--- config.mk ---
export PLATFORM = ihp-sg13g2
export DESIGN_NAME = clic_arbiter
export DESIGN_NICKNAME = d
export VERILOG_FILES = /design/src/rtl/common_pkg.sv /design/src/rtl/clic_prio_stack.sv /design/src/rtl/clic_arbiter.sv
export SDC_FILE = /design/constraint.sdc
export NUM_CORES = 1
export LEC_CHECK = 0
export BUFFER_PORTS_ARGS = -buffer_cell sg13g2_buf_2
export CORE_MARGIN = 22
export CORE_UTILIZATION = 35
export CTS_CLUSTER_SIZE = 8
export DETAILED_ROUTE_END_ITERATION = 10
export PLACE_DENSITY = 0.59
export SYNTH_ARGS = -nofsm -noshare
export SYNTH_HDL_FRONTEND = slang
export SYNTH_SLANG_ARGS = --single-unit
--- constraint.sdc ---
create_clock -name clk -period 1.78 [get_ports clk]
set_input_delay 0.089 -clock clk [delete_from_list [all_inputs] [get_ports clk]]
set_output_delay 0.089 -clock clk [all_outputs]
set_load 0.02 [all_outputs]
--- src/rtl/common_pkg.sv ---
// Shared widths, bus types and FSM encoding for the CLIC arbiter slice.
package common_pkg;

    localparam int unsigned NR_PRIO_BITS   = 3;
    localparam int unsigned NR_INDEX_BITS  = 2;
    localparam int unsigned N              = 2 ** NR_INDEX_BITS;
    localparam int unsigned STACK_DEPTH    = 2 ** NR_PRIO_BITS - 1;
    localparam int unsigned STACK_PTR_BITS = $clog2(STACK_DEPTH + 1);

    typedef logic [NR_PRIO_BITS-1:0]         Prio;
    typedef logic [NR_INDEX_BITS-1:0]        Index;
    typedef logic [N-1:0][NR_PRIO_BITS-1:0]  PrioEntries;
    typedef logic [N-1:0]                    BitEntries;

    typedef enum logic {
        SCAN = 1'b0,
        REQ  = 1'b1
    } state_e;

endpackage

--- src/rtl/clic_prio_stack.sv ---
// LIFO of preempted priority levels; push and pop together replaces the top entry.
module clic_prio_stack
    import common_pkg::*;
(
    input  logic                    clk,
    input  logic                    reset,
    input  logic                    push,
    input  logic                    pop,
    input  logic [NR_PRIO_BITS-1:0] push_data,
    output logic [NR_PRIO_BITS-1:0] top,
    output logic                    empty
);

    logic [STACK_PTR_BITS-1:0] depth_q, depth_d;
    Prio                       mem_q [STACK_DEPTH];
    Prio                       mem_d [STACK_DEPTH];

    assign empty = (depth_q == '0);
    assign top   = empty ? '0 : mem_q[depth_q - STACK_PTR_BITS'(1)];

    always_comb begin
        depth_d = depth_q;
        mem_d   = mem_q;
        if (push && pop && !empty) begin
            mem_d[depth_q - STACK_PTR_BITS'(1)] = push_data;
        end else if (push) begin
            if (depth_q < STACK_PTR_BITS'(STACK_DEPTH)) begin
                mem_d[depth_q] = push_data;
                depth_d        = depth_q + STACK_PTR_BITS'(1);
            end
        end else if (pop && !empty) begin
            depth_d = depth_q - STACK_PTR_BITS'(1);
        end
    end

    always_ff @(posedge clk or posedge reset) begin
        if (reset) begin
            depth_q <= '0;
            for (int i = 0; i < int'(STACK_DEPTH); i++) begin
                mem_q[i] <= '0;
            end
        end else begin
            depth_q <= depth_d;
            mem_q   <= mem_d;
        end
    end

endmodule

--- src/rtl/clic_arbiter.sv ---
// Round-robin scanning interrupt arbiter with priority-threshold nesting.
module clic_arbiter
    import common_pkg::*;
(
    input  logic                             clk,
    input  logic                             reset,
    input  logic [N-1:0][NR_PRIO_BITS-1:0]   prio,
    input  logic [N-1:0]                     enabled,
    input  logic [N-1:0]                     pending,
    output logic                             req_valid,
    output logic [NR_INDEX_BITS-1:0]         req_index,
    output logic [NR_PRIO_BITS-1:0]          req_prio,
    input  logic                             ack,
    input  logic                             done,
    output logic                             clear_valid,
    output logic [NR_INDEX_BITS-1:0]         clear_index,
    output logic [NR_PRIO_BITS-1:0]          cur_prio
);

    state_e state_q, state_d;
    Index   idx_q, idx_d;
    logic   best_valid_q, best_valid_d;
    Index   best_idx_q, best_idx_d;
    Prio    best_prio_q, best_prio_d;
    logic   req_valid_q, req_valid_d;
    Index   req_index_q, req_index_d;
    Prio    req_prio_q, req_prio_d;
    logic   clear_valid_q, clear_valid_d;
    Index   clear_index_q, clear_index_d;
    Prio    cur_prio_q, cur_prio_d;

    logic   cand;
    logic   sel_valid;
    Index   sel_idx;
    Prio    sel_prio;
    logic   push_c, pop_c;
    Prio    push_data_c;
    Prio    stack_top;
    logic   stack_empty;

    clic_prio_stack u_stack (
        .clk       (clk),
        .reset     (reset),
        .push      (push_c),
        .pop       (pop_c),
        .push_data (push_data_c),
        .top       (stack_top),
        .empty     (stack_empty)
    );

    // A simultaneous done re-pushes the popped level, so the stack top is preserved.
    assign pop_c       = done && !stack_empty;
    assign push_data_c = pop_c ? stack_top : cur_prio_q;

    always_comb begin
        state_d       = state_q;
        idx_d         = idx_q;
        best_valid_d  = best_valid_q;
        best_idx_d    = best_idx_q;
        best_prio_d   = best_prio_q;
        req_valid_d   = req_valid_q;
        req_index_d   = req_index_q;
        req_prio_d    = req_prio_q;
        clear_valid_d = 1'b0;
        clear_index_d = '0;
        cur_prio_d    = cur_prio_q;
        push_c        = 1'b0;
        cand          = 1'b0;
        sel_valid     = best_valid_q;
        sel_idx       = best_idx_q;
        sel_prio      = best_prio_q;

        if (pop_c) begin
            cur_prio_d = stack_top;
        end

        case (state_q)
            SCAN: begin
                cand = pending[idx_q] && enabled[idx_q] && (prio[idx_q] != '0);
                if (cand && (!best_valid_q || (prio[idx_q] > best_prio_q))) begin
                    sel_valid = 1'b1;
                    sel_idx   = idx_q;
                    sel_prio  = prio[idx_q];
                end
                if (idx_q == Index'(N - 1)) begin
                    idx_d        = '0;
                    best_valid_d = 1'b0;
                    best_idx_d   = '0;
                    best_prio_d  = '0;
                    if (sel_valid && (sel_prio > cur_prio_q)) begin
                        state_d     = REQ;
                        req_valid_d = 1'b1;
                        req_index_d = sel_idx;
                        req_prio_d  = sel_prio;
                    end
                end else begin
                    idx_d        = idx_q + Index'(1);
                    best_valid_d = sel_valid;
                    best_idx_d   = sel_idx;
                    best_prio_d  = sel_prio;
                end
            end
            REQ: begin
                if (ack) begin
                    push_c        = 1'b1;
                    cur_prio_d    = req_prio_q;
                    clear_valid_d = 1'b1;
                    clear_index_d = req_index_q;
                    state_d       = SCAN;
                    idx_d         = '0;
                    req_valid_d   = 1'b0;
                    req_index_d   = '0;
                    req_prio_d    = '0;
                end else if (!(pending[req_index_q] && enabled[req_index_q])) begin
                    state_d     = SCAN;
                    idx_d       = '0;
                    req_valid_d = 1'b0;
                    req_index_d = '0;
                    req_prio_d  = '0;
                end
            end
            default: begin
                state_d = SCAN;
                idx_d   = '0;
            end
        endcase
    end

    always_ff @(posedge clk or posedge reset) begin
        if (reset) begin
            state_q       <= SCAN;
            idx_q         <= '0;
            best_valid_q  <= 1'b0;
            best_idx_q    <= '0;
            best_prio_q   <= '0;
            req_valid_q   <= 1'b0;
            req_index_q   <= '0;
            req_prio_q    <= '0;
            clear_valid_q <= 1'b0;
            clear_index_q <= '0;
            cur_prio_q    <= '0;
        end else begin
            state_q       <= state_d;
            idx_q         <= idx_d;
            best_valid_q  <= best_valid_d;
            best_idx_q    <= best_idx_d;
            best_prio_q   <= best_prio_d;
            req_valid_q   <= req_valid_d;
            req_index_q   <= req_index_d;
            req_prio_q    <= req_prio_d;
            clear_valid_q <= clear_valid_d;
            clear_index_q <= clear_index_d;
            cur_prio_q    <= cur_prio_d;
        end
    end

    assign req_valid   = req_valid_q;
    assign req_index   = req_index_q;
    assign req_prio    = req_prio_q;
    assign clear_valid = clear_valid_q;
    assign clear_index = clear_index_q;
    assign cur_prio    = cur_prio_q;

endmodule

==> impl_metrics.toml, run 1 <==
[power_and_ir_drop]
comb_power_share_pct = 38.3
sequentialPowerShare_pct = 50.5
power-per-cell-area_mw_per_mm2 = 684
static-leakage-power_nw = 539
power.total_mw = 3.73
internal_power_mw = 2.58
clkPwrFrac_pct = 11.1
sw_frac_of_total_pct = 30.9
p_switching_mw = 1.15
irDropWorstVdd_mv = 4.25

[route]
wl_per_cell_um = 27.1
first_pass_iters = 4
initialDrtViolationCount = 160
viasPerCell = 6.43
via_count = 2262
drc = 0
wl_um = 9550
detail-route-antenna-nets = 0

[clock_tree]
cts_root_buf = "buf_4"
insertion_delay_ns = 0.24
clock_sinks = 45
numCtsBuffers = 9
clockBufferDepth = 2
cts_tree = "done"
path_clk_slew_ns = 0.05
h-tree-depth = 3

[floorplanning]
tapCellCount = 0
die_h_um = 163
die_w_um = 163
ios = 36
std_cell_rows = 31
core-area_sq_mm = 0.0138
initial_core_util_pct = 35.6
die_area_sq_mm = 0.0264

[global_routing]
overflow = 0
antenna_found_initial = 0
grt_pass1_wl_um = 15200
grt_use_total_pct = 5.17
grt_max_degree = 9
grt_pass1_vias = 2437

[timing]
finalHoldViolCount = 0
rsz0062_at_grt = "true"
worst_slack_ns = 0.0835
finalClockSkew_ns = 0.00315
min_period_over_period_pct = 95.3
drv_fanout = 0
maxSlewViolCount = 0
worst_pin_slew_ns = 0.629
max_freq_ghz = 0.589
whs_ns = 0.101
finalSetupViolCount = 0
period_needed_ns = 1.70
tns_ns = 0
slew_headroom_pct = 74.9

[placement]
portBuffers = 35
place_area_sq_mm = 0.00526
gp_congestion = 0.511
dpl_worst_slack_ns = 0.0267
dp.cells = 334
dpl.hpwl_um = 7390

[critical_path]
cp_max_fo = 8
crit_path_end_kind = "flip-flop"
worstPathRequired_ns = 1.90
worstSetupStartpointType = "flip-flop"
cp.arrival_ns = 1.81
worstSetupPathType = "flip-flop to flip-flop"
r2r_cells = 10

[synthesis]
yosys.area.top_type_share_pct = 44.8
synth_warnings = 1
synth_top_area_cell = "dfrbpq_1"
netlist_top_cells_area = "dfrbpq_1, mux2_1, mux4_1"
synth.distinct_cells = 30
netlist_instances = 284
ys_seq_area_share_pct = 44.8
synth_nets = 308
syn_area_sq_mm = 0.00492
synth-seq-cells = 45
syn_area_per_cell_sq_um = 17.3

[run_status]
status = "completed"

[finish]
fillers = 902
final_util_pct = 39.4
mostFrequentLayoutCells = "dfrbpq_1, buf_2, buf_1"
mostFrequentLayoutCell = "dfrbpq_1"
diodes = 0
nets = 375
fin_area_sq_mm = 0.00546
final_layout_size_suffix_gt1_share_pct = 15.6
syn_to_final_growth_pct = 10.9
layoutNonFillerInstCount = 352

[min_path]
min_path_type = "input port to asynchronous set/reset pin"

[run]
maxCapViolCount = 0
## logic make-up (layout without fill, tap and decap cells)
logic type                Yosys count  count (layout)  share of synthesized area (%)
muxes                              40              40                           18.0
and+or+nand+nor                   107             107                           18.6
AOI/OAI and AO/OA                  56              56                           11.7
xor gates and xnor gates            2               2                          0.590
buffers and inverters              34             102                           6.27
DFF                                45              45                           44.8
## registers in the layout, indices dropped and copies added, names as in the netlist, 2 cells and up
name and cells:
u_stack.mem_q 21, best_prio_q 3, cur_prio 3, req_prio 3
u_stack.depth_q 3, best_idx_q 2, clear_index 2, idx_q 2
req_index 2
## worst max-delay path, stage by stage (launching register included)
cell      delay (ns)
dfrbpq_2        0.25
buf_2           0.15
mux4_1          0.20
nor2_1          0.14
inv_1           0.06
a221oi_1        0.14
buf_2           0.15
buf_1           0.11
nand2_1         0.07
a221oi_1        0.18
nand3b_1        0.12
## timing repair
item                       4_1_cts  5_1_grt
hold buffers                     0        0
resized for setup                0        3
gates cloned                     0        0
setup endpoints to repair        1        9
setup buffers                    3        3
## power groups by stage
stage	clock network [mW]	logic, mW	registers, mW
floorplan	0	1.16	1.86
global placement	0	1.38	1.90
detailed placement	0	1.38	1.90
CTS	0.431	1.40	1.88
global route	0.467	1.58	1.91
finish	0.415	1.43	1.89
## area by class of cell
cell class                      count  area, sq um  area share, %
Multi-Input combinational cell    205         2410           44.1
Clock buffer                        9          131           2.39
Inverter                           19          107           1.96
Sequential cell                    45         2210           40.5
Timing Repair Buffer               71          586           10.7
Clock inverter                      3         16.3          0.299
## path summary, 6_finish.rpt
kind / startpoint / to / slack [ns]
max: idx_q[1] / req_index[1] / 0.08
max reg2reg: idx_q[1] / req_index[1] / 0.08
min in group clk: ack / req_prio[2] / 0.17
min reg2reg: best_idx_q[0] / best_idx_q[0] / 0.30
max in group asynchronous: reset / best_prio_q[0] / 1.17
min: reset / u_stack.mem_q[6] / 0.10
## synthesized netlist by cell type, drive strengths merged
| master | instances |
|---|---|
| dfrbpq | 45 |
| mux2 | 32 |
| nand2 | 26 |
| nor2 | 26 |
| inv | 19 |
| o21ai | 18 |
| a21oi | 16 |
| buf | 15 |
| a22oi | 13 |
| nor3 | 11 |
| nand2b | 10 |
| nand3 | 10 |
| nor2b | 9 |
| mux4 | 8 |
| a221oi | 6 |
| nand3b | 6 |
| and2 | 4 |
| a21o | 3 |
| or2 | 2 |
| xnor2 | 2 |
| and3 | 1 |
| nand4 | 1 |
| nor4 | 1 |
## per-layer routing
metal / global-route usage [%] / vias up / wire length (um)
Metal1: - / 1183 / -
Metal2: 12.8 / 1041 / 5050
Metal3: 8.36 / 38 / 4320
Metal4: 0 / 0 / 177
Metal5: 0 / - / 0
No activity file was read; power rests on OpenSTA's default activity.
==> run 2, diff against run 1 <==
ABC_AREA = 1   (was unset)
==> run 2 against run 1 <==
Register-to-register slack about the same. Non-clock buffer count down 6. Maximum frequency up 0.47%. Core utilization up 1.0 points. Clock power up 2%.
==> impl_metrics.toml, run 2 <==
[run_status]
status = "completed"

[finish]
largest_reg_flops = 21
mostFrequentLayoutCell = "nand2_1"
mostFrequentLayoutCells = "nand2_1, dfrbpq_1, inv_1, buf_2, nor2_1"
fillers = 812
layoutNonFillerInstCount = 373
multi_input_area_sq_mm = 0.00212
regArea_sq_mm = 0.00221
top_register = "u_stack.mem_q"
diodes = 0
nets = 396
syn_to_final_growth_pct = 14.1
final_layout_size_suffix_gt1_share_pct = 20.4

[route]
metal3_length_um = 4280
initialDrtViolationCount = 117
wl_um = 9280
wl_per_cell_um = 24.9
metal2Wirelength_um = 4860
via_count = 2226
viasPerCell = 5.97
detail-route-antenna-nets = 0
highest_layer = "Metal4"
first_pass_iters = 4
wl_metal4_um = 138
drc = 0

[timing]
finalHoldViolCount = 0
worst_pin_slew_ns = 0.483
min_period_over_period_pct = 94.9
period_needed_ns = 1.69
worst_slack_ns = 0.0915
max_freq_ghz = 0.592
finalSetupViolCount = 0
drv_fanout = 0
slew_headroom_pct = 80.7
finalClockSkew_ns = 0.0101
maxSlewViolCount = 0
whs_ns = 0.157

[min_path]
min_path_type = "input port to flip-flop"
min-delay-start = "ack"

[clock_tree]
h-tree-depth = 3
cts_root_buf = "buf_4"
cts_tree = "done"
numCtsBuffers = 9
insertion_delay_ns = 0.23
clock_sinks = 45
clockBufferDepth = 2
path_clk_slew_ns = 0.05

[placement]
gp_congestion = 0.520
dp.cells = 352
dpl.hpwl_um = 7090
portBuffers = 35
dpl_worst_slack_ns = 0.0877

[synthesis]
synth_top_area_cell = "dfrbpq_1"
syn_area_per_cell_sq_um = 15.1
ys_seq_area_share_pct = 48.0
syn_area_sq_mm = 0.00459
netlist_top_cells_area = "dfrbpq_1, mux2_1, nand2_1"
netlist_instances = 304
synth-seq-cells = 45
synth-main-ff-cell = "dfrbpq_1"
synth.distinct_cells = 26
synth_nets = 328
yosys-top-cells-count = "nand2_1, dfrbpq_1, inv_1, nor2_1, nand3_1"
synth_warnings = 1
yosysMostFrequentCell = "nand2_1"
yosys.area.top_type_share_pct = 48.0

[floorplanning]
std_cell_rows = 30
core-area_sq_mm = 0.0130
initial_core_util_pct = 35.5
ios = 36
tapCellCount = 0
die_h_um = 159
die_w_um = 159
die_area_sq_mm = 0.0251

[global_routing]
grt_pass1_vias = 2270
grt_use_total_pct = 5.00
grt_max_degree = 9
grt_pass1_wl_um = 14300
overflow = 0
antenna_found_initial = 0

[critical_path]
worstSetupStartpointType = "flip-flop"
cp-startpoint = "idx_q[0]"
crit_path_end_kind = "flip-flop"
cp.arrival_ns = 1.80
worstSetupPathType = "flip-flop to flip-flop"
cp_max_fo = 8
timing.rr.start = "idx_q[0]"
worstPathRequired_ns = 1.89

[run]
maxCapViolCount = 0

[power_and_ir_drop]
power-per-cell-area_mw_per_mm2 = 791
static-leakage-power_nw = 505
power.total_mw = 4.14
irDropWorstVdd_mv = 7.09
run 2: cell types whose count changed in the layout (fill, tap and decap cells not counted), moves of 7 or more:
cell / before / now
nand3_1: 10 / 28
nand2_1: 26 / 46
mux4_1: 8 / 0
inv_1: 20 / 36
mux2_1: 31 / 24
nand2b_1: 10 / 2
nand2_2: 0 / 18
nor2_1: 25 / 33
run 2: path summary, 6_finish.rpt:
kind / end / slack [ns] / cells after the start
hold reg to reg: best_idx_q[0] / 0.30 / 2
hold / removal: idx_q[1] / 0.16 / 4
setup / recovery: req_index[0] / 0.09 / 17
max in group asynchronous: u_stack.mem_q[17] / 1.11 / 4
setup reg to reg: req_index[0] / 0.09 / 17
min in group asynchronous: req_prio[1] / 0.18 / 2
run 2: power by group:
part	internal (mW)	total, mW	switching [mW]
Sequential	1.88	2.04	0.164
Combinational	0.649	1.68	1.03
Clock	0.191	0.424	0.233
Total	2.72	4.14	1.43
run 2: kinds of logic after synthesis:
logic type / Yosys count / synth area share (%)
AO/OA/AOI/OAI: 44 / 9.31
XOR/XNOR: 3 / 0.948
buffers and inverters: 44 / 6.32
flip-flops: 45 / 48.0
multiplexers: 24 / 9.48
AND/OR/NAND/NOR: 144 / 26.0
run 2: metal layers:
metal,global-route usage (%),vias up
Metal5,0,-
Metal2,12.4,1013
Metal1,-,1173
Metal3,8.11,40
Metal4,0,0
run 2: area by class of cell:
cell class,instances,share of cell area (%)
inverters,36,3.98
repair buffers,65,10.6
multi-input cells,215,40.5
flip-flops and latches,45,42.1
clock buffers,9,2.49
clock inverters,3,0.312
run 2: per-stage QoR:
step	utilization, %	cell area, sq um	TNS [ns]
3_5_place_dp	38.4	4980	0
6_report	40.5	5240	0
4_1_cts	39.6	5130	0
3_3_place_gp	38.4	4980	0
5_1_grt	40.5	5240	-0.00387
2_1_floorplan	-	4590	0
run 2: what timing repair did:
action	CTS	global route
setup buffers	0	9
resized for setup	0	13
hold buffers	0	0
endpoints found under the setup margin	0	6
run 2: critical path, cell delays in order, from the launching register on:
cell and delay (ns):
dfrbpq_2 0.26, nand2_2 0.14, buf_1 0.11, nor2b_1 0.06, nor3_1 0.06, nor2_2 0.05, nor2b_2 0.17, nand2_2 0.12
nand2_2 0.05, nand2_2 0.08, nor2b_2 0.05, nor2_1 0.05, nand2_2 0.04, nand2_2 0.05, nand2_2 0.06, buf_1 0.09
nand3_1 0.09, nand2_1 0.05
==> run 3, diff against run 2 <==
CORE_ASPECT_RATIO = 1.2   (was unset)
clock period = 1.6 ns   (was 1.78 ns; I/O delays follow)
==> run 3 against run 2 <==
Count of clock-buffer cells in the layout did not move. Critical path type unchanged. Via count decreased by 2.1%. Worst hold slack lost 0.025 ns. Clock skew fell by 0.0057 ns. The flow now finishes with violations (setup timing). Worst setup slack got worse by 0.10 ns. Die area grew 0.17%.
==> impl_metrics.toml, run 3 (synthesis gave the netlist of run 2 again) <==
[timing]
tns_ns = -0.0320
worst_pin_slew_ns = 0.461
finalClockSkew_ns = 0.00448
finalSetupViolCount = 4
whs_ns = 0.132
rsz0062_at_grt = "true"
worst_slack_ns = -0.0135
slew_headroom_pct = 81.6
maxSlewViolCount = 0
drv_fanout = 0
finalHoldViolCount = 0
min_period_over_period_pct = 101
max_freq_ghz = 0.620
period_needed_ns = 1.61

[critical_path]
cp.arrival_ns = 1.72
crit_path_end_kind = "flip-flop"
worstSetupStartpointType = "flip-flop"
worstSetupPathType = "flip-flop to flip-flop"
worstPathRequired_ns = 1.71
cp_max_fo = 6

[global_routing]
overflow = 0
grt_pass1_wl_um = 14100
grt_pass1_vias = 2235
grt_max_degree = 9
antenna_found_initial = 0
grt_use_total_pct = 5.02

[floorplanning]
core-area_sq_mm = 0.0130
die_w_um = 149
ios = 36
die_h_um = 170
std_cell_rows = 33
initial_core_util_pct = 35.4
tapCellCount = 0
die_area_sq_mm = 0.0252

[route]
viasPerCell = 5.81
via_count = 2180
wl_per_cell_um = 24.1
detail-route-antenna-nets = 0
drc = 0
initialDrtViolationCount = 89
first_pass_iters = 4
wl_um = 9040

[clock_tree]
clockBufferDepth = 2
cts_tree = "done"
numCtsBuffers = 9
clock_sinks = 45
cts_root_buf = "buf_4"
ctsHoldBuffers = 0
insertion_delay_ns = 0.23
h-tree-depth = 3
path_clk_slew_ns = 0.05

[run_status]
status = "finished with violations"
failed_checks = "setup timing"

[finish]
syn_to_final_growth_pct = 16.5
fin_area_sq_mm = 0.00535
largest_reg_flops = 21
mostFrequentLayoutCell = "dfrbpq_1"
nets = 398
layoutNonFillerInstCount = 375
top_register = "u_stack.mem_q"
regArea_sq_mm = 0.00221
final_layout_size_suffix_gt1_share_pct = 25.6
fillers = 835
mostFrequentLayoutCells = "dfrbpq_1, nand2_1, buf_2"
multi_input_area_sq_mm = 0.00219
diodes = 0

[min_path]
min_path_type = "input port to asynchronous set/reset pin"

[placement]
dpl.hpwl_um = 7240
dp.cells = 358
place_area_sq_mm = 0.00503
dpl_worst_slack_ns = -0.0554
portBuffers = 35
gp_congestion = 0.534

[power_and_ir_drop]
static-leakage-power_nw = 498
irDropWorstVdd_mv = 5.24
power-per-cell-area_mw_per_mm2 = 875

[run]
maxCapViolCount = 0
## run 3: cell types whose count changed in the layout (fill, tap and decap cells not counted), sizes merged
cell / change
buf: +2
## run 3: report_power, final
group | internal (mW) | switching [mW]
clock | 0.212 | 0.247
sequential | 2.09 | 0.172
combinational | 0.786 | 1.18
## run 3: what timing repair did
item                       4_1_cts  5_1_grt
pin swaps                        1        8
setup endpoints to repair        6       12
gates resized for setup          4       25
setup buffers                    0        5
## run 3: layout make-up
cell class,instances,area share (%)
repair buffers,67,11.3
inverters,36,3.83
multi-input cells,215,40.8
flip-flops and latches,45,41.3
clock buffers,9,2.44
clock inverters,3,0.305
## run 3: worst max-delay path: stages (launching register included)
cell      delay [ns]
dfrbpq_2        0.23
nand2_2         0.13
buf_1           0.10
nor2b_1         0.05
nor3_1          0.05
nor2_2          0.05
nor2b_2         0.15
nand2_2         0.11
nand2_2         0.05
nand2_2         0.08
nor2_2          0.07
nor2_2          0.04
nand2_2         0.04
nand2_2         0.04
nand2_2         0.06
nand2_2         0.13
nand2_1         0.06
nand2_1         0.05
## run 3: routing by layer
metal | wire (um) | track usage (%)
Metal5 | 0 | 0
Metal4 | 211 | 0
Metal2 | 4850 | 12.6
Metal3 | 3970 | 8.04
## run 3: path summary, 6_finish.rpt
path | cells after the start | end | slack, ns | from
worst min register to register | 2 | req_valid | 0.29 | req_valid
worst max-delay path | 17 | req_prio[2] | -0.01 | idx_q[0]
worst min-delay path | 2 | req_prio[1] | 0.13 | reset
min in group clk | 3 | cur_prio[1] | 0.24 | ack
worst max register to register | 17 | req_prio[2] | -0.01 | idx_q[0]
max in group asynchronous | 4 | u_stack.mem_q[4] | 0.96 | reset
## run 3: metrics by stage
stage / utilization (%) / total power, mW
after floorplan: - / 3.56
after global placement: 38.7 / 4.03
after detailed placement: 38.7 / 4.05
after CTS: 39.9 / 4.53
after global routing: 41.2 / 4.98
final: 41.2 / 4.69
